The PDK used here is IHP SG13G2 with a modified .lib file: the timing, capacitance and power values were changed, while the .lef, .gds and wire RC files are unchanged. All results below are for the modified .lib, and differ from what the original PDK gives.

$ cat src/rtl/alsu_arbiter_if.sv
// Bundle of the two requester command/response channels, the ALSU drive/return
// lines and the busy flag shared between alsu_arbiter and its environment.
interface alsu_arbiter_if;
    logic        req0_valid;
    logic        req0_ready;
    logic [15:0] req0_cmd;
    logic        req1_valid;
    logic        req1_ready;
    logic [15:0] req1_cmd;

    logic        rsp0_valid;
    logic        rsp0_ready;
    logic [5:0]  rsp0_result;
    logic        rsp0_err;
    logic        rsp1_valid;
    logic        rsp1_ready;
    logic [5:0]  rsp1_result;
    logic        rsp1_err;

    logic [2:0]  alsu_A;
    logic [2:0]  alsu_B;
    logic [2:0]  alsu_opcode;
    logic [6:0]  alsu_ctrl;
    logic [5:0]  alsu_out;
    logic        busy;

    modport master (
        output req0_valid, req0_cmd, req1_valid, req1_cmd,
        output rsp0_ready, rsp1_ready, alsu_out,
        input  req0_ready, req1_ready,
        input  rsp0_valid, rsp0_result, rsp0_err,
        input  rsp1_valid, rsp1_result, rsp1_err,
        input  alsu_A, alsu_B, alsu_opcode, alsu_ctrl, busy
    );

    modport slave (
        input  req0_valid, req0_cmd, req1_valid, req1_cmd,
        input  rsp0_ready, rsp1_ready, alsu_out,
        output req0_ready, req1_ready,
        output rsp0_valid, rsp0_result, rsp0_err,
        output rsp1_valid, rsp1_result, rsp1_err,
        output alsu_A, alsu_B, alsu_opcode, alsu_ctrl, busy
    );
endinterface

$ cat src/rtl/alsu_arbiter.sv
// Round-robin arbiter sharing one pipelined ALSU between two requesters; one
// command in flight, illegal commands answered locally with an error response.
module alsu_arbiter #(
    parameter int LAT   = 2,
    parameter int CMD_W = 16
) (
    input  logic          clk,
    input  logic          rst,
    alsu_arbiter_if.slave bus
);
    localparam int CNT_W = (LAT > 0) ? $clog2(LAT + 1) : 1;

    typedef enum logic [1:0] {
        IDLE,
        ISSUE,
        RESP
    } state_t;

    state_t           state;
    state_t           state_nx;
    logic [CMD_W-1:0] cmd_reg;
    logic [CMD_W-1:0] inc_cmd;
    logic [CNT_W-1:0] cnt;
    logic [5:0]       result_reg;
    logic             err_reg;
    logic             owner;
    logic             rr_last;
    logic             winner;
    logic             grant_valid;
    logic             illegal;
    logic [2:0]       inc_op;

    always_ff @(posedge clk or negedge rst) begin
        if (!rst) state <= IDLE;
        else      state <= state_nx;
    end

    always_comb begin
        state_nx        = state;
        winner          = 1'b0;
        grant_valid     = 1'b0;
        inc_cmd         = bus.req0_cmd;
        inc_op          = '0;
        illegal         = 1'b0;
        bus.req0_ready  = 1'b0;
        bus.req1_ready  = 1'b0;
        bus.rsp0_valid  = 1'b0;
        bus.rsp0_result = '0;
        bus.rsp0_err    = 1'b0;
        bus.rsp1_valid  = 1'b0;
        bus.rsp1_result = '0;
        bus.rsp1_err    = 1'b0;
        bus.alsu_A      = '0;
        bus.alsu_B      = '0;
        bus.alsu_opcode = '0;
        bus.alsu_ctrl   = '0;
        bus.busy        = (state != IDLE);

        case (state)
            IDLE: begin
                // tie goes to the requester that was not served last
                if (bus.req0_valid && bus.req1_valid) winner = ~rr_last;
                else                                  winner = bus.req1_valid;
                // ready is masked while reset is held so nothing reads as accepted
                grant_valid    = rst && (bus.req0_valid || bus.req1_valid);
                inc_cmd        = winner ? bus.req1_cmd : bus.req0_cmd;
                inc_op         = inc_cmd[15:13];
                illegal        = (inc_op == 3'b110) || (inc_op == 3'b111) ||
                                 ((inc_cmd[3] || inc_cmd[2]) && (inc_op[2:1] != 2'b00));
                bus.req0_ready = grant_valid && !winner;
                bus.req1_ready = grant_valid && winner;
                if (grant_valid) state_nx = illegal ? RESP : ISSUE;
            end
            ISSUE: begin
                bus.alsu_opcode = cmd_reg[15:13];
                bus.alsu_A      = cmd_reg[12:10];
                bus.alsu_B      = cmd_reg[9:7];
                bus.alsu_ctrl   = cmd_reg[6:0];
                if (cnt == '0) state_nx = RESP;
            end
            RESP: begin
                if (!owner) begin
                    bus.rsp0_valid  = 1'b1;
                    bus.rsp0_result = result_reg;
                    bus.rsp0_err    = err_reg;
                    if (bus.rsp0_ready) state_nx = IDLE;
                end else begin
                    bus.rsp1_valid  = 1'b1;
                    bus.rsp1_result = result_reg;
                    bus.rsp1_err    = err_reg;
                    if (bus.rsp1_ready) state_nx = IDLE;
                end
            end
            default: state_nx = IDLE;
        endcase
    end

    always_ff @(posedge clk or negedge rst) begin
        if (!rst) begin
            cmd_reg    <= '0;
            cnt        <= '0;
            result_reg <= '0;
            err_reg    <= 1'b0;
            owner      <= 1'b0;
            rr_last    <= 1'b1;
        end else begin
            case (state)
                IDLE: begin
                    if (grant_valid) begin
                        cmd_reg    <= inc_cmd;
                        owner      <= winner;
                        rr_last    <= winner;
                        cnt        <= CNT_W'(LAT);
                        result_reg <= '0;
                        err_reg    <= illegal;
                    end
                end
                ISSUE: begin
                    // operands held LAT+1 cycles so the registered ALSU output is settled here
                    if (cnt == '0) begin
                        result_reg <= bus.alsu_out;
                        err_reg    <= 1'b0;
                    end else begin
                        cnt <= cnt - 1'b1;
                    end
                end
                default: ;
            endcase
        end
    end
endmodule

$ cat src/flat_wrapper.sv
// flat-port wrapper written by rule: the top's interface ports become plain ports
module alsu_arbiter_flat 
#(
    parameter int LAT   = 2,
    parameter int CMD_W = 16
)
  (clk, rst, bus_req0_valid, bus_req0_cmd, bus_req1_valid, bus_req1_cmd, bus_rsp0_ready, bus_rsp1_ready, bus_alsu_out, bus_req0_ready, bus_req1_ready, bus_rsp0_valid, bus_rsp0_result, bus_rsp0_err, bus_rsp1_valid, bus_rsp1_result, bus_rsp1_err, bus_alsu_A, bus_alsu_B, bus_alsu_opcode, bus_alsu_ctrl, bus_busy);
  alsu_arbiter_if bus_i ();
  input  logic clk;
  input  logic rst;
  input wire logic [$bits(bus_i.req0_valid)-1:0] bus_req0_valid;
  input wire logic [$bits(bus_i.req0_cmd)-1:0] bus_req0_cmd;
  input wire logic [$bits(bus_i.req1_valid)-1:0] bus_req1_valid;
  input wire logic [$bits(bus_i.req1_cmd)-1:0] bus_req1_cmd;
  input wire logic [$bits(bus_i.rsp0_ready)-1:0] bus_rsp0_ready;
  input wire logic [$bits(bus_i.rsp1_ready)-1:0] bus_rsp1_ready;
  input wire logic [$bits(bus_i.alsu_out)-1:0] bus_alsu_out;
  output wire logic [$bits(bus_i.req0_ready)-1:0] bus_req0_ready;
  output wire logic [$bits(bus_i.req1_ready)-1:0] bus_req1_ready;
  output wire logic [$bits(bus_i.rsp0_valid)-1:0] bus_rsp0_valid;
  output wire logic [$bits(bus_i.rsp0_result)-1:0] bus_rsp0_result;
  output wire logic [$bits(bus_i.rsp0_err)-1:0] bus_rsp0_err;
  output wire logic [$bits(bus_i.rsp1_valid)-1:0] bus_rsp1_valid;
  output wire logic [$bits(bus_i.rsp1_result)-1:0] bus_rsp1_result;
  output wire logic [$bits(bus_i.rsp1_err)-1:0] bus_rsp1_err;
  output wire logic [$bits(bus_i.alsu_A)-1:0] bus_alsu_A;
  output wire logic [$bits(bus_i.alsu_B)-1:0] bus_alsu_B;
  output wire logic [$bits(bus_i.alsu_opcode)-1:0] bus_alsu_opcode;
  output wire logic [$bits(bus_i.alsu_ctrl)-1:0] bus_alsu_ctrl;
  output wire logic [$bits(bus_i.busy)-1:0] bus_busy;
  assign bus_i.req0_valid = bus_req0_valid;
  assign bus_i.req0_cmd = bus_req0_cmd;
  assign bus_i.req1_valid = bus_req1_valid;
  assign bus_i.req1_cmd = bus_req1_cmd;
  assign bus_i.rsp0_ready = bus_rsp0_ready;
  assign bus_i.rsp1_ready = bus_rsp1_ready;
  assign bus_i.alsu_out = bus_alsu_out;
  assign bus_req0_ready = bus_i.req0_ready;
  assign bus_req1_ready = bus_i.req1_ready;
  assign bus_rsp0_valid = bus_i.rsp0_valid;
  assign bus_rsp0_result = bus_i.rsp0_result;
  assign bus_rsp0_err = bus_i.rsp0_err;
  assign bus_rsp1_valid = bus_i.rsp1_valid;
  assign bus_rsp1_result = bus_i.rsp1_result;
  assign bus_rsp1_err = bus_i.rsp1_err;
  assign bus_alsu_A = bus_i.alsu_A;
  assign bus_alsu_B = bus_i.alsu_B;
  assign bus_alsu_opcode = bus_i.alsu_opcode;
  assign bus_alsu_ctrl = bus_i.alsu_ctrl;
  assign bus_busy = bus_i.busy;
  alsu_arbiter #(.LAT(LAT), .CMD_W(CMD_W)) u_core (.clk(clk), .rst(rst), .bus(bus_i));
endmodule
$ cat config.mk
export PLATFORM = ihp-sg13g2
export DESIGN_NAME = alsu_arbiter_flat
export DESIGN_NICKNAME = d
export VERILOG_FILES = /design/src/rtl/alsu_arbiter_if.sv /design/src/rtl/alsu_arbiter.sv /design/src/flat_wrapper.sv
export SDC_FILE = /design/constraint.sdc
export NUM_CORES = 1
export LEC_CHECK = 0
export ABC_AREA = 1
export BUFFER_PORTS_ARGS = -buffer_cell sg13g2_buf_2
export CAP_MARGIN = 20
export CORE_MARGIN = 22
export CORE_UTILIZATION = 48
export DETAILED_ROUTE_END_ITERATION = 8
export GPL_ROUTABILITY_DRIVEN = 0
export LIB_FILES = /design/modified/sg13g2_stdcell_typ_1p20V_25C.lib
export PLACE_DENSITY = 0.85
export SYNTH_ARGS = -nofsm -noshare
export SYNTH_HDL_FRONTEND = slang
export SYNTH_SLANG_ARGS = --single-unit
$ cat constraint.sdc
create_clock -name clk -period 1.07 [get_ports clk]
set_clock_uncertainty 0.1 [all_clocks]
set_input_delay 0.214 -clock clk [delete_from_list [all_inputs] [get_ports clk]]
set_output_delay 0.214 -clock clk [all_outputs]
set_load 0.1 [all_outputs]
$ cat ihp-sg13g2_excerpts/config.mk
# From ihp-sg13g2/config.mk (excerpt)
# The design's config.mk overrides what is set with ?=.
export DONT_USE_CELLS += \
sg13g2_lgcp_1 \
sg13g2_sighold \
sg13g2_slgcp_1 \
sg13g2_dfrbp_2
export IO_PLACER_V ?= Metal2
export IO_PLACER_H ?= Metal3
export MIN_ROUTING_LAYER    ?= Metal2
export MAX_ROUTING_LAYER    ?= Metal5
$ cat ihp-sg13g2_excerpts/tech.lef
# From ihp-sg13g2/lef/sg13g2_tech.lef (excerpt)
LAYER Metal1
  TYPE ROUTING ;
  DIRECTION HORIZONTAL ;
  PITCH 0.42 ;
  WIDTH 0.16 ;
END Metal1
LAYER Metal2
  TYPE ROUTING ;
  DIRECTION VERTICAL ;
  PITCH 0.48 ;
  WIDTH 0.20 ;
END Metal2
LAYER Metal3
  TYPE ROUTING ;
  DIRECTION HORIZONTAL ;
  PITCH 0.42 ;
  WIDTH 0.20 ;
END Metal3
LAYER Metal4
  TYPE ROUTING ;
  DIRECTION VERTICAL ;
  PITCH 0.48 ;
  WIDTH 0.20 ;
END Metal4
LAYER Metal5
  TYPE ROUTING ;
  DIRECTION HORIZONTAL ;
  PITCH 0.42 ;
  WIDTH 0.20 ;
END Metal5
# From ihp-sg13g2/lef/sg13g2_stdcell.lef (excerpt)
SITE CoreSite
  CLASS CORE ;
  SIZE 0.48 BY 3.78 ;
END CoreSite
$ cat ihp-sg13g2_excerpts/setRC.tcl
# From ihp-sg13g2/setRC.tcl (excerpt)
# kohm/um and pF/um, for estimates until the routed wires are extracted.
set_layer_rc -layer Metal2 -resistance 2.53519E-03 -capacitance 1.69121E-04
set_layer_rc -layer Metal3 -resistance 1.54329E-03 -capacitance 1.82832E-04
set_layer_rc -layer Metal4 -resistance 6.31424E-04 -capacitance 1.66454E-04
set_layer_rc -layer Metal5 -resistance 6.84051E-04 -capacitance 8.57431E-05
set_wire_rc -signal -resistance 2.07259E-03 -capacitance 1.73072E-04
set_wire_rc -clock -resistance 2.48603E-03 -capacitance 1.44812E-04
$ cat ihp-sg13g2_excerpts/modified/cells.lib
/* modified .lib (not the original values) */
/* An excerpt, not the whole library; the values are the modified ones that the flow read. Cells:
   for some kinds of gate, the type with the most instances after synthesis (run 1). Some cells of
   the worst setup path after layout (run 1) are included. Some of that path's arcs have their delay
   table, with only the index points near the path's slews and loads. The other tables are samples,
   cut to their first index points. Everything else is left out. */
/* /design/modified/sg13g2_stdcell_typ_1p20V_25C.lib (modified) */
library (sg13g2_stdcell_typ_1p20V_25C) {
  delay_model : table_lookup;
  capacitive_load_unit (1,pf);
  leakage_power_unit : "1pW";
  time_unit : "1ns";
  voltage_unit : "1V";
  nom_voltage : 1.2;
  power_lut_template (POWER_7x7ds1) {
    variable_1 : input_transition_time;
    variable_2 : total_output_net_capacitance;
  }
  lu_table_template (TIMING_DELAY_7x7ds1) {
    variable_1 : input_net_transition;
    variable_2 : total_output_net_capacitance;
  }
  power_lut_template (passive_POWER_7x1ds1) {
    variable_1 : input_transition_time;
  }
  cell (sg13g2_a21oi_1) {
    area : 9.072;
    cell_leakage_power : 129.359;
    pin (Y) {
      direction : "output";
      function : "!((A1*A2)+B1)";
    }
    pin (A1) {
      direction : "input";
      capacitance : 0.00418935;
    }
    pin (A2) {
      direction : "input";
      capacitance : 0.00423879;
    }
    pin (B1) {
      direction : "input";
      capacitance : 0.00400082;
    }
  }
  cell (sg13g2_a21oi_2) {
    area : 14.5152;
    pin (Y) {
      direction : "output";
      function : "!((A1*A2)+B1)";
      timing () {
        related_pin : "A1";
        timing_sense : negative_unate;
        timing_type : combinational;
        cell_rise (TIMING_DELAY_7x7ds1) {
          index_1 ("0.0186, 0.0966");
          index_2 ("0.001, 0.0468");
          values ( \
            "0.0251866, 0.105327", \
            "0.0397058, 0.124427" \
          );
        }
      }
    }
    pin (A1) {
      direction : "input";
      capacitance : 0.00808013;
    }
    pin (A2) {
      direction : "input";
      capacitance : 0.00845159;
    }
    pin (B1) {
      direction : "input";
      capacitance : 0.00783975;
    }
  }
  cell (sg13g2_and2_1) {
    area : 9.072;
    cell_leakage_power : 177.517;
    pin (X) {
      direction : "output";
      function : "(A*B)";
      timing () {
        related_pin : "A";
        timing_sense : positive_unate;
        timing_type : combinational;
        cell_rise (TIMING_DELAY_7x7ds1) {
          index_1 ("0.0186, 0.0966");
          index_2 ("0.001, 0.0234, 0.039");
          values ( \
            "0.0483972, 0.0986099, 0.130513", \
            "0.0718957, 0.122819, 0.154667" \
          );
        }
      }
    }
    pin (A) {
      direction : "input";
      capacitance : 0.00279682;
    }
    pin (B) {
      direction : "input";
      capacitance : 0.00278973;
    }
  }
  cell (sg13g2_buf_1) {
    area : 7.2576;
    pin (X) {
      direction : "output";
      function : "A";
      timing () {
        related_pin : "A";
        timing_sense : positive_unate;
        timing_type : combinational;
        cell_rise (TIMING_DELAY_7x7ds1) {
          index_1 ("0.0966, 0.174");
          index_2 ("0.001, 0.0234, 0.039");
          values ( \
            "0.0506143, 0.0910291, 0.117654", \
            "0.0633107, 0.104175, 0.130749" \
          );
        }
      }
    }
    pin (A) {
      direction : "input";
      capacitance : 0.00239919;
    }
  }
  cell (sg13g2_buf_8) {
    area : 23.5872;
    cell_leakage_power : 1607.04;
    pin (X) {
      direction : "output";
      function : "A";
      timing () {
        related_pin : "A";
        timing_sense : positive_unate;
        timing_type : combinational;
        cell_rise (TIMING_DELAY_7x7ds1) {
          index_1 ("0.0186, 0.0966, 0.174");
          index_2 ("0.001, 0.1872, 0.312");
          values ( \
            "0.0340809, 0.0785137, 0.105273", \
            "0.0571439, 0.102294, 0.128962", \
            "0.0721484, 0.118496, 0.145107" \
          );
        }
      }
    }
    pin (A) {
      direction : "input";
      capacitance : 0.00907973;
    }
  }
  cell (sg13g2_dfrbpq_1) {
    area : 48.9888;
    cell_leakage_power : 622.83;
    pin (Q) {
      direction : "output";
      function : "IQ";
      timing () {
        related_pin : "CLK";
        timing_sense : non_unate;
        timing_type : rising_edge;
        cell_rise (TIMING_DELAY_7x7ds1) {
          index_1 ("0.0186, 0.0966, 0.174");
          index_2 ("0.001, 0.0234");
          values ( \
            "0.14537, 0.206047", \
            "0.180311, 0.241523", \
            "0.204183, 0.265283" \
          );
        }
      }
    }
    pin (CLK) {
      direction : "input";
      capacitance : 0.00337901;
      internal_power () {
        rise_power (passive_POWER_7x1ds1) {
          index_1 ("0.0186, 0.0966, 0.174");
          values ( \
            "0.0198842, 0.0191889, 0.0192364" \
          );
        }
      }
    }
    pin (D) {
      direction : "input";
      capacitance : 0.00173194;
    }
    pin (RESET_B) {
      direction : "input";
      capacitance : 0.00620573;
    }
    ff (IQ,IQN) {
      clear : "RESET_B'";
      clocked_on : "CLK";
      next_state : "D";
    }
  }
  cell (sg13g2_inv_1) {
    area : 5.4432;
    cell_leakage_power : 74.9738;
    pin (Y) {
      direction : "output";
      function : "!(A)";
    }
    pin (A) {
      direction : "input";
      capacitance : 0.00278143;
    }
  }
  cell (sg13g2_inv_4) {
    area : 10.8864;
    pin (Y) {
      direction : "output";
      function : "!(A)";
      timing () {
        related_pin : "A";
        timing_sense : negative_unate;
        timing_type : combinational;
        cell_fall (TIMING_DELAY_7x7ds1) {
          index_1 ("0.0186, 0.0966");
          index_2 ("0.001, 0.0936, 0.156");
          values ( \
            "0.0107346, 0.0475954, 0.0705824", \
            "0.021107, 0.0776668, 0.102674" \
          );
        }
      }
    }
    pin (A) {
      direction : "input";
      capacitance : 0.0108845;
    }
  }
  cell (sg13g2_nand2_1) {
    area : 7.2576;
    cell_leakage_power : 186.865;
    pin (Y) {
      direction : "output";
      function : "!(A*B)";
      timing () {
        related_pin : "A";
        timing_sense : negative_unate;
        timing_type : combinational;
        cell_rise (TIMING_DELAY_7x7ds1) {
          index_1 ("0.0186, 0.0966");
          index_2 ("0.001, 0.0234");
          values ( \
            "0.0184016, 0.0703568", \
            "0.0354015, 0.104906" \
          );
        }
      }
      internal_power () {
        related_pin : "B";
        rise_power (POWER_7x7ds1) {
          index_1 ("0.0186, 0.0966, 0.174");
          index_2 ("0.001, 0.0234");
          values ( \
            "0.0033184, 0.00356939", \
            "0.00305888, 0.00333781", \
            "0.00325679, 0.0032329" \
          );
        }
      }
    }
    pin (A) {
      direction : "input";
      capacitance : 0.00421346;
    }
    pin (B) {
      direction : "input";
      capacitance : 0.00434806;
    }
  }
  cell (sg13g2_nor2_1) {
    area : 7.2576;
    cell_leakage_power : 92.0451;
    pin (Y) {
      direction : "output";
      function : "!(A+B)";
      internal_power () {
        related_pin : "B";
        rise_power (POWER_7x7ds1) {
          index_1 ("0.0186, 0.0966");
          index_2 ("0.001, 0.0234");
          values ( \
            "0.00266232, 0.00316028", \
            "0.00256289, 0.00285839" \
          );
        }
      }
    }
    pin (A) {
      direction : "input";
      capacitance : 0.00361841;
    }
    pin (B) {
      direction : "input";
      capacitance : 0.00347368;
    }
  }
  cell (sg13g2_nor2b_2) {
    area : 12.7008;
    pin (Y) {
      direction : "output";
      function : "!(A+!B_N)";
      timing () {
        related_pin : "B_N";
        timing_sense : positive_unate;
        timing_type : combinational;
        cell_rise (TIMING_DELAY_7x7ds1) {
          index_1 ("0.0186, 0.0966");
          index_2 ("0.001, 0.0468, 0.078");
          values ( \
            "0.0620603, 0.169046, 0.239986", \
            "0.0921014, 0.19918, 0.270346" \
          );
        }
      }
    }
    pin (A) {
      direction : "input";
      capacitance : 0.00674926;
    }
    pin (B_N) {
      direction : "input";
      capacitance : 0.00318976;
    }
  }
  cell (sg13g2_o21ai_1) {
    area : 9.072;
    cell_leakage_power : 244.415;
    pin (Y) {
      direction : "output";
      function : "!((A1+A2)*B1)";
      timing () {
        related_pin : "A1";
        timing_sense : negative_unate;
        timing_type : combinational;
        cell_rise (TIMING_DELAY_7x7ds1) {
          index_1 ("0.0186, 0.0966, 0.174");
          index_2 ("0.001, 0.0234, 0.039");
          values ( \
            "0.0394365, 0.13194, 0.195281", \
            "0.0562555, 0.151059, 0.214566", \
            "0.0671916, 0.167421, 0.231161" \
          );
        }
      }
    }
    pin (A1) {
      direction : "input";
      capacitance : 0.00468645;
    }
    pin (A2) {
      direction : "input";
      capacitance : 0.00464343;
    }
    pin (B1) {
      direction : "input";
      capacitance : 0.00446139;
    }
  }
  cell (sg13g2_xnor2_1) {
    area : 14.5152;
    cell_leakage_power : 342.79;
    pin (Y) {
      direction : "output";
      function : "!(A^B)";
      timing () {
        related_pin : "A";
        timing_sense : non_unate;
        timing_type : combinational;
        cell_rise (TIMING_DELAY_7x7ds1) {
          index_1 ("0.0186, 0.0966, 0.174");
          index_2 ("0.001, 0.0234");
          values ( \
            "0.042429, 0.145404", \
            "0.0639115, 0.170495", \
            "0.0772568, 0.192166" \
          );
        }
      }
    }
    pin (A) {
      direction : "input";
      capacitance : 0.00567801;
    }
    pin (B) {
      direction : "input";
      capacitance : 0.00513919;
    }
  }
}
The following results are with the modified .lib, not the original.
# Word level (Yosys, flattened, before mapping)
# Index checks and enable logic that the tools add are counted.
dict set report word_totals {
  ff_bits 29
}
dict set report op_classes {
  addsub 1
  eq_ne 10
  muxes 38
  bitwise_logic 1
  reduce_logical 19
}
# cell n
set op_table {}
lappend op_table {{$mux W6} 6}
lappend op_table {{$mux W16} 1}
lappend op_table {{$mux W2} 8}
lappend op_table {{$mux W1} 15}
lappend op_table {{$pmux W6 S2} 1}
lappend op_table {{$mux W3} 3}
lappend op_table {{$mux W7} 1}
lappend op_table {{$eq A3 B3 Y1 const B} 2}
lappend op_table {{$ne A2 B1 Y1 const B} 3}
lappend op_table {{$pmux W2 S3} 1}
lappend op_table {{$reduce_and A3 Y1} 2}
lappend op_table {{$reduce_bool A2 Y1} 3}
lappend op_table {{$logic_and A1 B1 Y1} 5}
lappend op_table {{$logic_not A2 Y1} 2}
lappend op_table {{$logic_or A1 B1 Y1} 4}
lappend op_table {{$pmux W2 S2} 1}
lappend op_table {{$reduce_and A4 Y1} 1}
lappend op_table {{$ne A3 B2 Y1 const B} 1}
lappend op_table {{$ne A3 B3 Y1 const B} 1}
lappend op_table {{$eq A2 B1 Y1 const B} 1}
lappend op_table {{$eq A2 B2 Y1 const B} 1}
lappend op_table {{$ne A2 B2 Y1 const B} 1}
lappend op_table {{$pmux W1 S2} 1}
lappend op_table {{$reduce_and A2 Y1} 1}
lappend op_table {{other kinds (3)} 3}

# Longest topological paths before layout
# Gate-level depths: netlist (run 1).
dict set report depth {
  depth_word 10
  ltp_mapped 9
}

# Least setup slack after synthesis (run 1)
# Ideal clock, no wire load.
dict set report synth_path {
  path_type {register -> output}
  startpoint {reg u_core.state[1]}
  endpoint {out bus_rsp1_err}
  t_arrival_ps 1790
  slack_ps -1034
  stages_incl_launch_ff 5
  n_path_buf 0
  cell_sequence {dfrbpq_1 inv_1 nor3_1 inv_1 nor2_1}
}
dict set report synth_via {
  elab_chain_cells 2
}
# element line
set synth_lines {}
lappend synth_lines {{from (decl)} alsu_arbiter.sv:19} ;# state_t state;
lappend synth_lines {{from (signal assigned)} alsu_arbiter.sv:35} ;# else state <= state_nx;
lappend synth_lines {{$eq A2 B2 Y1} alsu_arbiter.sv:59} ;# case (state)
lappend synth_lines {{$mux W1} alsu_arbiter.sv:59}
lappend synth_lines {{to (decl)} flat_wrapper.sv:25} ;# output wire logic [$bits(bus_i.rsp1_err)-1:0] bus_rsp1_err;
# Every way passes these cells.

# Worst setup path after layout (run 1)
dict set report layout_path {
  startpoint {reg u_core.rr_last}
  endpoint {out bus_req1_ready}
}
dict set report layout_via {
  elab_chain_cells 5
}
# element line
set layout_lines {}
lappend layout_lines {{from (decl)} alsu_arbiter.sv:27} ;# logic rr_last;
lappend layout_lines {{from (signal assigned)} alsu_arbiter.sv:112} ;# rr_last <= winner;
lappend layout_lines {{$not A1 Y1} alsu_arbiter.sv:62} ;# if (bus.req0_valid && bus.req1_valid) winner = ~rr_last;
lappend layout_lines {{$mux W1} alsu_arbiter.sv:62}
lappend layout_lines {{$mux W1} alsu_arbiter.sv:59}
lappend layout_lines {{$logic_and A1 B1 Y1} alsu_arbiter.sv:71} ;# bus.req1_ready = grant_valid && winner;
lappend layout_lines {{$mux W1} alsu_arbiter.sv:59}
lappend layout_lines {{to (decl)} flat_wrapper.sv:19} ;# output wire logic [$bits(bus_i.req1_ready)-1:0] bus_req1_ready;
# Every way passes these cells. The select of a mux whose other input is x is not followed.

# Cells and area after synthesis (run 1), for the excerpt's cell types
# lib_cell n area_um2
set synth_cells_by_type {}
lappend synth_cells_by_type {nand2_1 30 217.7}
lappend synth_cells_by_type {dfrbpq_1 29 1420.7}
lappend synth_cells_by_type {nor2_1 25 181.4}
lappend synth_cells_by_type {inv_1 18 98.0}
lappend synth_cells_by_type {o21ai_1 13 117.9}
lappend synth_cells_by_type {a21oi_1 12 108.9}
lappend synth_cells_by_type {buf_8 3 70.8}
lappend synth_cells_by_type {inv_4 2 21.8}
lappend synth_cells_by_type {buf_1 2 14.5}
lappend synth_cells_by_type {a21oi_2 1 14.5}
lappend synth_cells_by_type {xnor2_1 1 14.5}
lappend synth_cells_by_type {nor2b_2 1 12.7}
lappend synth_cells_by_type {and2_1 1 9.1}
lappend synth_cells_by_type {{other types (9)} 60 560.5}
lappend synth_cells_by_type {total 198 2863.0}

# Slew, load and delay along the final worst setup path (run 1)
# Extracted parasitics: loads include the wires, and delays are computed at the effective capacitance, not at the whole load.
dict set report layout_path_start {
  path_type {register -> output}
  launch_clock_arrival_ns 0.1275
}
# lib_cell arc edges input_wire_delay_ns input_slew_ns fanout load_pF cell_delay_ns
set layout_arcs {}
lappend layout_arcs {dfrbpq_1 {CLK -> Q} {rise -> rise} 0.0000 0.0259 1 0.0140 0.1836}
lappend layout_arcs {inv_4 {A -> Y} {rise -> fall} 0.0002 0.0606 2 0.0186 0.0252}
lappend layout_arcs {a21oi_2 {A1 -> Y} {fall -> rise} 0.0003 0.0175 8 0.0369 0.0874}
lappend layout_arcs {buf_1 {A -> X} {rise -> rise} 0.0005 0.1015 3 0.0161 0.0786}
lappend layout_arcs {nor2b_2 {B_N -> Y} {rise -> rise} 0.0001 0.0454 3 0.0250 0.1282}
lappend layout_arcs {buf_8 {A -> X} {rise -> rise} 0.0006 0.0953 1 0.1046 0.0807}
dict set report layout_path_end {
  t_arrival_ns 0.7149
  required_ns 0.7560
  slack_ns 0.0411
}

The following results are with the modified .lib, not the original.
==> impl_metrics.env, run 1 <==
export IMPL_ys_warnings_count=1
export IMPL_worst_slew_pin_slew_ps=164.3
export IMPL_grt_start_max_net_pins=9
export IMPL_dr_pass1_iters=4
export IMPL_final_period_utilization=0.9616
export IMPL_final_util=0.7363
export IMPL_fanout_violations=0
export IMPL_hold_buffers=0
export IMPL_syn_area_sq_um=2863
export IMPL_syn2layout_area_growth_pct=49.30
export IMPL_drcViolationCount=0
export IMPL_grt_ovfl_total=0
export IMPL_clock_latency_ps=130
export IMPL_avgRoutedWirePerCell_microns=24.66
export IMPL_p_per_area_nw_per_um2=2055
export IMPL_antenna_found_initial=0
export IMPL_dp_cells=289
export IMPL_dp_hpwl_mm=6.142
export IMPL_synth_cell_type_count=22
export IMPL_drive_above_1_share=0.4968
export IMPL_start_kind="flip-flop"
export IMPL_grt_pass1_wl_mm=11.02
export IMPL_p_leak_nw=234.8
export IMPL_start_util=0.4931
export IMPL_postRouteAntennaNets=0
export IMPL_synth_seq_cells=29
export IMPL_die_area_sq_um=14700
export IMPL_diodes=0
export IMPL_ir_drop_mv=13.24
export IMPL_path_max_fanout=8
export IMPL_tap_cells=0
export IMPL_maxCapViolCount=0
export IMPL_dr_first_iter_drc_count=63
export IMPL_first_global_vias=1596
export IMPL_arrival_ps=710
export IMPL_endpoint_kind="primary output"
export IMPL_setup_violations=0
export IMPL_period_minus_slack_ps=1029
export IMPL_ys_seq_area_frac=0.4962
export IMPL_grt_use_total=0.07128
export IMPL_clockRootBuffer="buf_4"
export IMPL_htreeDepth=3
export IMPL_cts_tree="built"
export IMPL_path_clk_slew_ps=30
export IMPL_instances_no_fill=312
export IMPL_fmax_mhz=971.9
export IMPL_crit_required_ps=760
export IMPL_maxSlewHeadroom=0.9345
export IMPL_syn_inst=198
export IMPL_crit_slowest_cell="dfrbpq_1"
export IMPL_core_area_sq_um=5806
export IMPL_cts_sinks=29
export IMPL_grt_setup_unrepaired="yes"
export IMPL_rows=20
export IMPL_io_buffers=78
export IMPL_cts_buffers_inserted=9
export IMPL_hold_path_class="in2reg"
export IMPL_vias_per_cell=5.010
export IMPL_hold_viol_final=0
export IMPL_crit_path_cell_trace="inv_4, a21oi_2, buf_1, nor2b_2, buf_8"
export IMPL_status="completed"
export IMPL_die_x_microns=121.2
export IMPL_slowest_delay_ps=180
export IMPL_crit_type="reg2out"
export IMPL_routed_wl_metal4_microns=104
export IMPL_ios=79
export IMPL_dr_wl_metal3_mm=3.394
export IMPL_cts_buffer_depth=2
export IMPL_largest_reg_flops=16
export IMPL_drt_wl_total_mm=7.695
export IMPL_die_h_microns=121.2
export IMPL_finalNetCount=351
export IMPL_syn_nets=242
export IMPL_setup_tns_ps=0
export IMPL_via_count=1563
export IMPL_wl_metal2_mm=4.196
export IMPL_synth_avg_cell_area_sq_um=14.46
export IMPL_drv_slew=0
-- report_power, final --
group	switching [mW]	total, mW	internal [mW]
clock network	0.324	1.05	0.724
registers	0.196	4.14	3.94
logic	2.05	3.60	1.55
total	2.57	8.79	6.22
-- area by class of cell --
class	instances	area (sq um)
Clock buffer	16	203.2
Sequential cell	29	1424
Fill cell	269	1531
Multi-Input combinational cell	138	1319
Timing Repair Buffer	104	1161
Inverter	25	166.9
-- repair_timing --
item,CTS,global route
pin swaps,1,2
setup endpoints to repair,3,25
gates resized for setup,2,5
setup buffers,1,6
-- layer usage --
layer | share of wire | track usage
Metal2 | 0.55 | 0.1807
Metal3 | 0.44 | 0.1132
Metal4 | 0.014 | 0
Metal5 | 0 | 0
-- critical path: cells and delay by family, from the launching register on --
kind                   cells  cell delay (ps)
and+or+nand+nor            1              130
buffers and inverters      3              190
DFF                        1              180
AOI/OAI and AO/OA          1               90
-- synthesized netlist by cell type, drive strengths merged --
cell type | count | area, sq um
buf | 6 | 94.35
dfrbpq | 29 | 1421
nor2 | 30 | 235.9
and2 | 1 | 9.072
nor3 | 2 | 18.14
xnor2 | 1 | 14.52
nand2b | 1 | 9.072
a22oi | 3 | 32.55
o21ai | 13 | 117.9
nor2b | 21 | 194.1
inv | 25 | 156.0
nand2 | 36 | 283.0
a21oi | 13 | 123.4
nand3 | 17 | 154.2
-- worst paths after layout --
path / from / cells past startpoint / slack, ps / end
setup / recovery: u_core.rr_last$_DFFE_PN1P_ / 5 / 40 / bus_req1_ready
hold / removal: bus_req0_cmd[11] / 3 / 100 / u_core.cmd_reg[11]$_DFFE_PN0P_
setup reg to reg: u_core.state[0]$_DFFE_PN0P_ / 9 / 110 / u_core.cmd_reg[7]$_DFFE_PN0P_
hold reg to reg: u_core.rr_last$_DFFE_PN1P_ / 2 / 160 / u_core.rr_last$_DFFE_PN1P_
max in group asynchronous: rst / 3 / 360 / u_core.result_reg[0]$_DFFE_PN0P_
min in group asynchronous: rst / 1 / 140 / u_core.cmd_reg[3]$_DFFE_PN0P_
-- placed cells by master (no fill, tap or decap), types with 11 or more instances in the layout --
master and count:
o21ai_1 13, buf_8 16, nor2_1 11, nor2b_2 17, nand3_1 17, buf_2 64, inv_1 14, dfrbpq_1 27
buf_1 24, a21oi_1 12, buf_4 16, nor2_2 19, nand2_1 29
-- per-stage QoR --
stage	power [mW]	hold slack (ps)	instance area, sq um	setup WS [ps]
2_1_floorplan	6.585	134.9	3008	-350.5
3_3_place_gp	7.536	141.7	3983	98.79
3_5_place_dp	7.609	155.1	3983	80.48
6_report	8.785	104.7	4275	41.10
4_1_cts	8.682	98.59	4204	4.185
5_1_grt	9.073	99.87	4275	-16.80
-- logic make-up (layout without fill, tap and decap cells) --
| logic type | Yosys count | after routing | share of synthesized area |
|---|---|---|---|
| xor gates and xnor gates | 1 | 1 | 0.005070 |
| DFF | 29 | 29 | 0.4962 |
| and+or+nand+nor | 108 | 108 | 0.3156 |
| AOI/OAI and AO/OA | 29 | 29 | 0.09565 |
| buffers and inverters | 31 | 145 | 0.08746 |
Note: power is estimated with default switching activity, not from simulation.
==> inputs of run 2 (changes only) <==
--- a/config.mk
+++ b/config.mk
@@ -5,15 +5,15 @@
 export SDC_FILE = /design/constraint.sdc
 export NUM_CORES = 1
 export LEC_CHECK = 0
-export ABC_AREA = 1
+export ABC_AREA = 0
 export BUFFER_PORTS_ARGS = -buffer_cell sg13g2_buf_2
 export CAP_MARGIN = 20
 export CORE_MARGIN = 22
-export CORE_UTILIZATION = 48
+export CORE_UTILIZATION = 49
 export DETAILED_ROUTE_END_ITERATION = 8
 export GPL_ROUTABILITY_DRIVEN = 0
 export LIB_FILES = /design/modified/sg13g2_stdcell_typ_1p20V_25C.lib
-export PLACE_DENSITY = 0.85
+export PLACE_DENSITY = 0.86
 export SYNTH_ARGS = -nofsm -noshare
 export SYNTH_HDL_FRONTEND = slang
 export SYNTH_SLANG_ARGS = --single-unit
The following results are with the modified .lib, not the original.
==> run 2 against run 1 <==
Against the previous run:
- flip-flop and latch count is the same
- synthesized cell count shrank 23%
- cell count shrank 17%
- clock power is essentially flat
- setup slack lost 2.0 ps
- worst hold slack gained 46 ps
- register-to-register slack gained 70 ps
- routed wire length shrank 11%
- critical path depth is the same
- die area grew 0.40%
- via count shrank 12%
==> impl_metrics.env, run 2 <==
export IMPL_combinationalPowerShare=0.373
export IMPL_vias_per_cell=5.329
export IMPL_arrival_ps=720
export IMPL_grt_setup_unrepaired="no"
export IMPL_ios=79
export IMPL_cts_buffers_inserted=9
export IMPL_hold_buffers=0
export IMPL_instances_no_fill=258
export IMPL_synth_avg_cell_area_sq_um=19.22
export IMPL_dr_first_iter_drc_count=58
export IMPL_fillCellCount=251
export IMPL_final_period_utilization=0.9635
export IMPL_placed_cell_area_sq_um=3854
export IMPL_crit_required_ps=760
export IMPL_drt_wl_total_mm=6.852
export IMPL_crit_type="reg2out"
export IMPL_crit_slowest_cell="dfrbpq_2"
export IMPL_dp_hpwl_mm=5.683
export IMPL_worst_slew_pin_slew_ps=175.8
export IMPL_finish_instance_area_sq_um=4313
export IMPL_die_x_microns=121.5
export IMPL_diodes=0
export IMPL_status="completed"
export IMPL_clockRootBuffer="buf_4"
export IMPL_fanout_violations=0
export IMPL_maxSlewHeadroom=0.9299
export IMPL_synth_top_area_frac=0.4831
export IMPL_syn_inst=153
export IMPL_yosys_top_cells_area="dfrbpq_1, mux2_1, and2_1, o21ai_1, buf_8"
export IMPL_avgRoutedWirePerCell_microns=26.56
export IMPL_maxCapViolCount=0
export IMPL_start_util=0.5034
export IMPL_p_per_area_nw_per_um2=1940
export IMPL_final_common_cell="buf_2"
export IMPL_synth_cell_type_count=24
export IMPL_ir_drop_mv=13.87
export IMPL_total_power_mw=8.368
export IMPL_cts_tree="built"
export IMPL_drcViolationCount=0
export IMPL_clock_latency_ps=130
export IMPL_holdWs_ps=150.8
export IMPL_crit_buf_inv=2
export IMPL_core_area_sq_um=5842
export IMPL_rows=20
export IMPL_p_int_mw=6.209
export IMPL_period_minus_slack_ps=1031
export IMPL_io_buffers=78
export IMPL_grt_pass1_wl_mm=10.14
export IMPL_grt_use_total=0.06617
export IMPL_grt_start_max_net_pins=9
export IMPL_setup_violations=0
export IMPL_finalNetCount=297
export IMPL_dp_cells=239
export IMPL_fmax_mhz=970.0
export IMPL_synth_seq_cells=29
export IMPL_cts_sinks=29
export IMPL_die_h_microns=121.5
export IMPL_drv_slew=0
export IMPL_ys_warnings_count=1
export IMPL_largest_reg_flops=16
export IMPL_yosysTopAreaCell="dfrbpq_1"
export IMPL_p_seq_frac=0.504
export IMPL_first_global_vias=1492
export IMPL_mostFrequentLayoutCells="buf_2, mux2_1, dfrbpq_1"
export IMPL_cts_buffer_depth=2
export IMPL_switchingPower_mw=2.158
export IMPL_crit_family="simple AND/OR/NAND/NOR gates"
export IMPL_path_max_fanout=8
export IMPL_synth_ff_type="dfrbpq_1"
export IMPL_tap_cells=0
export IMPL_p_leak_nw=248.1
export IMPL_antenna_found_initial=0
export IMPL_syn_area_sq_um=2941
export IMPL_via_count=1375
export IMPL_die_area_sq_um=14760
export IMPL_crit_path_cell_trace="nor2b_2, nor2b_2, buf_8, and2_2, buf_8"
export IMPL_hold_path_class="reg2reg"
export IMPL_drive_above_1_share=0.4961
export IMPL_grt_ovfl_total=0
export IMPL_ys_seq_area_frac=0.4831
export IMPL_dr_pass1_iters=4
export IMPL_syn2layout_area_growth_pct=46.64
export IMPL_switching_share=0.2579
export IMPL_synth_common_cells="and2_1, mux2_1, dfrbpq_1"
export IMPL_slowest_delay_ps=190
export IMPL_clkPwrFrac=0.123
export IMPL_htreeDepth=3
export IMPL_syn_nets=197
export IMPL_hold_viol_final=0
export IMPL_start_kind="flip-flop"
export IMPL_postRouteAntennaNets=0
export IMPL_path_clk_slew_ps=20
export IMPL_endpoint_kind="primary output"
## run 2: metal layers
| layer | share of wire | GRT usage | wire [microns] |
|---|---|---|---|
| Metal2 | 0.53 | 0.1641 | 3653 |
| Metal3 | 0.46 | 0.1077 | 3163 |
| Metal4 | 0.0051 | 0 | 35 |
| Metal5 | 0 | 0 | 0 |
## run 2: cell type report
| type | count | area [sq um] | share of cell area |
|---|---|---|---|
| Clock buffer | 16 | 203.2 | 0.04712 |
| Sequential cell | 29 | 1424 | 0.3302 |
| Timing Repair Buffer | 97 | 1219 | 0.2827 |
| Inverter | 5 | 27.22 | 0.006310 |
| Multi-Input combinational cell | 111 | 1439 | 0.3336 |
## run 2: timing repair
action / CTS / global route
setup buffers: 2 / 1
gates resized for setup: 16 / 16
endpoints found under the setup margin: 25 / 28
## run 2: power groups by stage
stage	clock network [mW]	logic (mW)	registers [mW]
2_1_floorplan	0	2.19	4.16
3_3_place_gp	0	2.91	4.23
3_5_place_dp	0	2.95	4.23
4_1_cts	1.04	3.05	4.22
5_1_grt	1.09	3.25	4.27
6_report	1.03	3.12	4.22
## run 2: kinds of logic after synthesis
| kind of cell | count (synthesis) | synth area share |
|---|---|---|
| AO/OA/AOI/OAI | 14 | 0.04808 |
| buffers and inverters | 13 | 0.04504 |
| flip-flops | 29 | 0.4831 |
| multiplexers | 38 | 0.2344 |
| AND/OR/NAND/NOR | 59 | 0.1894 |
## run 2: worst reg2reg max path, stage by stage, from the launching register on
cell,delay (ps)
dfrbpq_2,190
nor2_2,80
nand3_1,100
buf_2,90
buf_1,130
mux2_1,90
## run 2: final timing paths
path / start / end / slack (ps) / cells after the start
worst min register to register: u_core.cmd_reg[8]$_DFFE_PN0P_ / u_core.cmd_reg[8]$_DFFE_PN0P_ / 150 / 1
worst max register to register: u_core.state[0]$_DFFE_PN0P_ / u_core.cmd_reg[0]$_DFFE_PN0P_ / 180 / 5
worst max-delay path: u_core.state[1]$_DFFE_PN0P_ / bus_rsp0_err / 40 / 5
max in group asynchronous: rst / u_core.cmd_reg[0]$_DFFE_PN0P_ / 410 / 3
worst min-delay path: u_core.cmd_reg[8]$_DFFE_PN0P_ / u_core.cmd_reg[8]$_DFFE_PN0P_ / 150 / 1
min in group asynchronous: rst / u_core.rr_last$_DFFE_PN1P_ / 160 / 1
## run 2: metrics by stage
step                        util  worst slack, ps  setup TNS [ps]
after floorplan                -           -124.0          -863.7
after global placement    0.6596            119.1               0
after detailed placement  0.6596            88.33               0
after CTS                 0.7140            9.269               0
after global routing      0.7382           0.6928               0
final                     0.7382            39.07               0
==> inputs of run 3 (changes only) <==
--- a/config.mk
+++ b/config.mk
@@ -8,6 +8,7 @@
 export ABC_AREA = 0
 export BUFFER_PORTS_ARGS = -buffer_cell sg13g2_buf_2
 export CAP_MARGIN = 20
+export CORE_ASPECT_RATIO = 1.25
 export CORE_MARGIN = 22
 export CORE_UTILIZATION = 49
 export DETAILED_ROUTE_END_ITERATION = 8
The following results are with the modified .lib, not the original.
==> run 3 against run 2 <==
Against the previous run:
- via count decreased by 0.36%
- routed wire length decreased by 2.4%
- design area decreased by 2.3%
- cell count decreased by 0.39%
- register-to-register slack about the same
- non-clock buffer count decreased by 1
- utilization decreased by 0.49 points
- largest power group unchanged
- count of clock-buffer cells in the layout unchanged
==> impl_metrics.env, run 3 (synthesized netlist as in run 2, its figures left out) <==
export IMPL_status="completed"
export IMPL_first_global_vias=1470
export IMPL_rrSetupSlack_ps=180
export IMPL_htreeDepth=3
export IMPL_p_leak_nw=238.2
export IMPL_clock_latency_ps=120
export IMPL_drive_above_1_share=0.5058
export IMPL_setup_violations=0
export IMPL_cts_tree="built"
export IMPL_period_minus_slack_ps=1028
export IMPL_min_from="u_core.rr_last$_DFFE_PN1P_"
export IMPL_start_util=0.5117
export IMPL_cts_buffer_depth=2
export IMPL_crit_type="reg2out"
export IMPL_grt_start_max_net_pins=9
export IMPL_fillCellCount=244
export IMPL_holdWs_ps=145.3
export IMPL_hold_viol_final=0
export IMPL_setup_tns_ps=0
export IMPL_total_power_mw=8.252
export IMPL_wl_metal2_mm=3.687
export IMPL_path_clk_slew_ps=20
export IMPL_final_period_utilization=0.9609
export IMPL_drv_slew=0
export IMPL_via_count=1370
export IMPL_hold_path_class="reg2reg"
export IMPL_placed_cell_area_sq_um=3732
export IMPL_core_area_sq_um=5748
export IMPL_final_common_cell="buf_2"
export IMPL_start_kind="flip-flop"
export IMPL_p_seq_frac=0.512
export IMPL_worst_slew_pin_slew_ps=151.9
export IMPL_dp_hpwl_mm=5.385
export IMPL_diodes=0
export IMPL_reg2regPathDepth=6
export IMPL_finish_instance_area_sq_um=4215
export IMPL_largest_reg_flops=16
export IMPL_syn2layout_area_growth_pct=43.31
export IMPL_crit_path_cell_trace="nor2b_2, and2_2, and2_2, buf_4"
export IMPL_antenna_found_initial=0
export IMPL_drcViolationCount=0
export IMPL_path_max_fanout=8
export IMPL_grt_pass1_wl_mm=10.04
export IMPL_p_int_mw=6.121
export IMPL_vias_per_cell=5.331
export IMPL_arrival_ps=710
export IMPL_fanout_violations=0
export IMPL_avgRoutedWirePerCell_microns=26.02
export IMPL_io_buffers=78
export IMPL_fmax_mhz=972.6
export IMPL_cts_buffers_inserted=9
export IMPL_die_area_sq_um=14800
export IMPL_mostFrequentLayoutCells="buf_2, mux2_1, buf_4"
export IMPL_hold_buffers=0
export IMPL_switchingPower_mw=2.130
export IMPL_die_h_microns=130.6
export IMPL_clockRootBuffer="buf_4"
export IMPL_drt_wl_total_mm=6.687
export IMPL_slowest_delay_ps=190
export IMPL_rows=22
export IMPL_crit_slowest_cell="dfrbpq_2"
export IMPL_maxCapViolCount=0
export IMPL_r2r_end="u_core.state[0]$_DFFE_PN0P_"
export IMPL_cts_sinks=29
export IMPL_dr_pass1_iters=4
export IMPL_combinationalPowerShare=0.365
export IMPL_tap_cells=0
export IMPL_min_path_cells=2
export IMPL_dr_first_iter_drc_count=40
export IMPL_p_per_area_nw_per_um2=1958
export IMPL_switching_share=0.2581
export IMPL_crit_top_cell="and2_2"
export IMPL_maxSlewHeadroom=0.9394
export IMPL_ir_drop_mv=33.72
export IMPL_grt_use_total=0.06443
export IMPL_dr_wl_metal3_mm=2.902
export IMPL_crit_required_ps=760
export IMPL_endpoint_kind="primary output"
export IMPL_postRouteAntennaNets=0
export IMPL_grt_ovfl_total=0
export IMPL_hold_end="u_core.rr_last$_DFFE_PN1P_"
export IMPL_multiInputGateArea_sq_um=1439
export IMPL_reg2reg_from="u_core.state[0]$_DFFE_PN0P_"
export IMPL_seq_area_sq_um=1424
export IMPL_clkPwrFrac=0.123
export IMPL_grt_setup_unrepaired="no"
export IMPL_die_x_microns=113.3
export IMPL_routed_wl_metal4_microns=97
export IMPL_finalNetCount=296
export IMPL_ios=79
[run 3: cell count changes in the layout (fill, tap and decap cells not counted), sizes merged]
cell	previous run	this run
buf	113	112
[run 3: cell type report]
class	count	area share
Clock buffer	16	0.04821
Inverter	5	0.006457
Multi-Input combinational cell	111	0.3414
Sequential cell	29	0.3379
Timing Repair Buffer	96	0.2660
[run 3: worst max-delay path by stage]
stage,startpoint,slack [ps],endpoint
final,u_core.state[1]$_DFFE_PN0P_,40,bus_rsp1_result[2]
after global placement,u_core.state[1]$_DFFE_PN0P_,80,bus_rsp0_result[2]
after floorplan,u_core.state[1]$_DFFE_PN0P_,-120,bus_rsp0_result[0]
after global routing,u_core.state[1]$_DFFE_PN0P_,0.6,bus_rsp0_result[1]
after detailed placement,u_core.state[1]$_DFFE_PN0P_,80,bus_rsp0_result[1]
after CTS,u_core.state[1]$_DFFE_PN0P_,0.5,bus_rsp0_result[5]
[run 3: per-layer routing]
metal / vias up / share of wire / track usage
Metal2: 595 / 0.55 / 0.1697
Metal3: 24 / 0.43 / 0.09603
Metal1: 751 / - / -
Metal4: 0 / 0.015 / 0
Metal5: - / 0 / 0
[run 3: repair_timing]
action	CTS	global route
setup buffers	2	2
gates resized for setup	33	8
endpoints found under the setup margin	30	30
pin swaps	0	0
[run 3: power groups by stage]
stage | Sequential [mW] | Combinational, mW | Clock [mW]
final | 4.22 | 3.01 | 1.02
after global routing | 4.27 | 3.15 | 1.09
after CTS | 4.22 | 2.95 | 1.04
after detailed placement | 4.24 | 2.72 | 0
after global placement | 4.23 | 2.69 | 0
after floorplan | 4.16 | 2.19 | 0
[run 3: worst max-delay path: cells and delay by family (launching register included)]
| kind | cells | cell delay (ps) |
|---|---|---|
| flip-flops | 1 | 190 |
| AND/OR/NAND/NOR | 3 | 300 |
| buffers and inverters | 1 | 90 |
[run 3: stage by stage]
step,util,worst slack [ps],std cells
3_5_place_dp,0.6493,76.22,237
3_3_place_gp,0.6493,80.00,237
2_1_floorplan,-,-124.0,153
4_1_cts,0.7206,0.4703,255
5_1_grt,0.7333,0.6236,257
6_report,0.7333,41.82,257
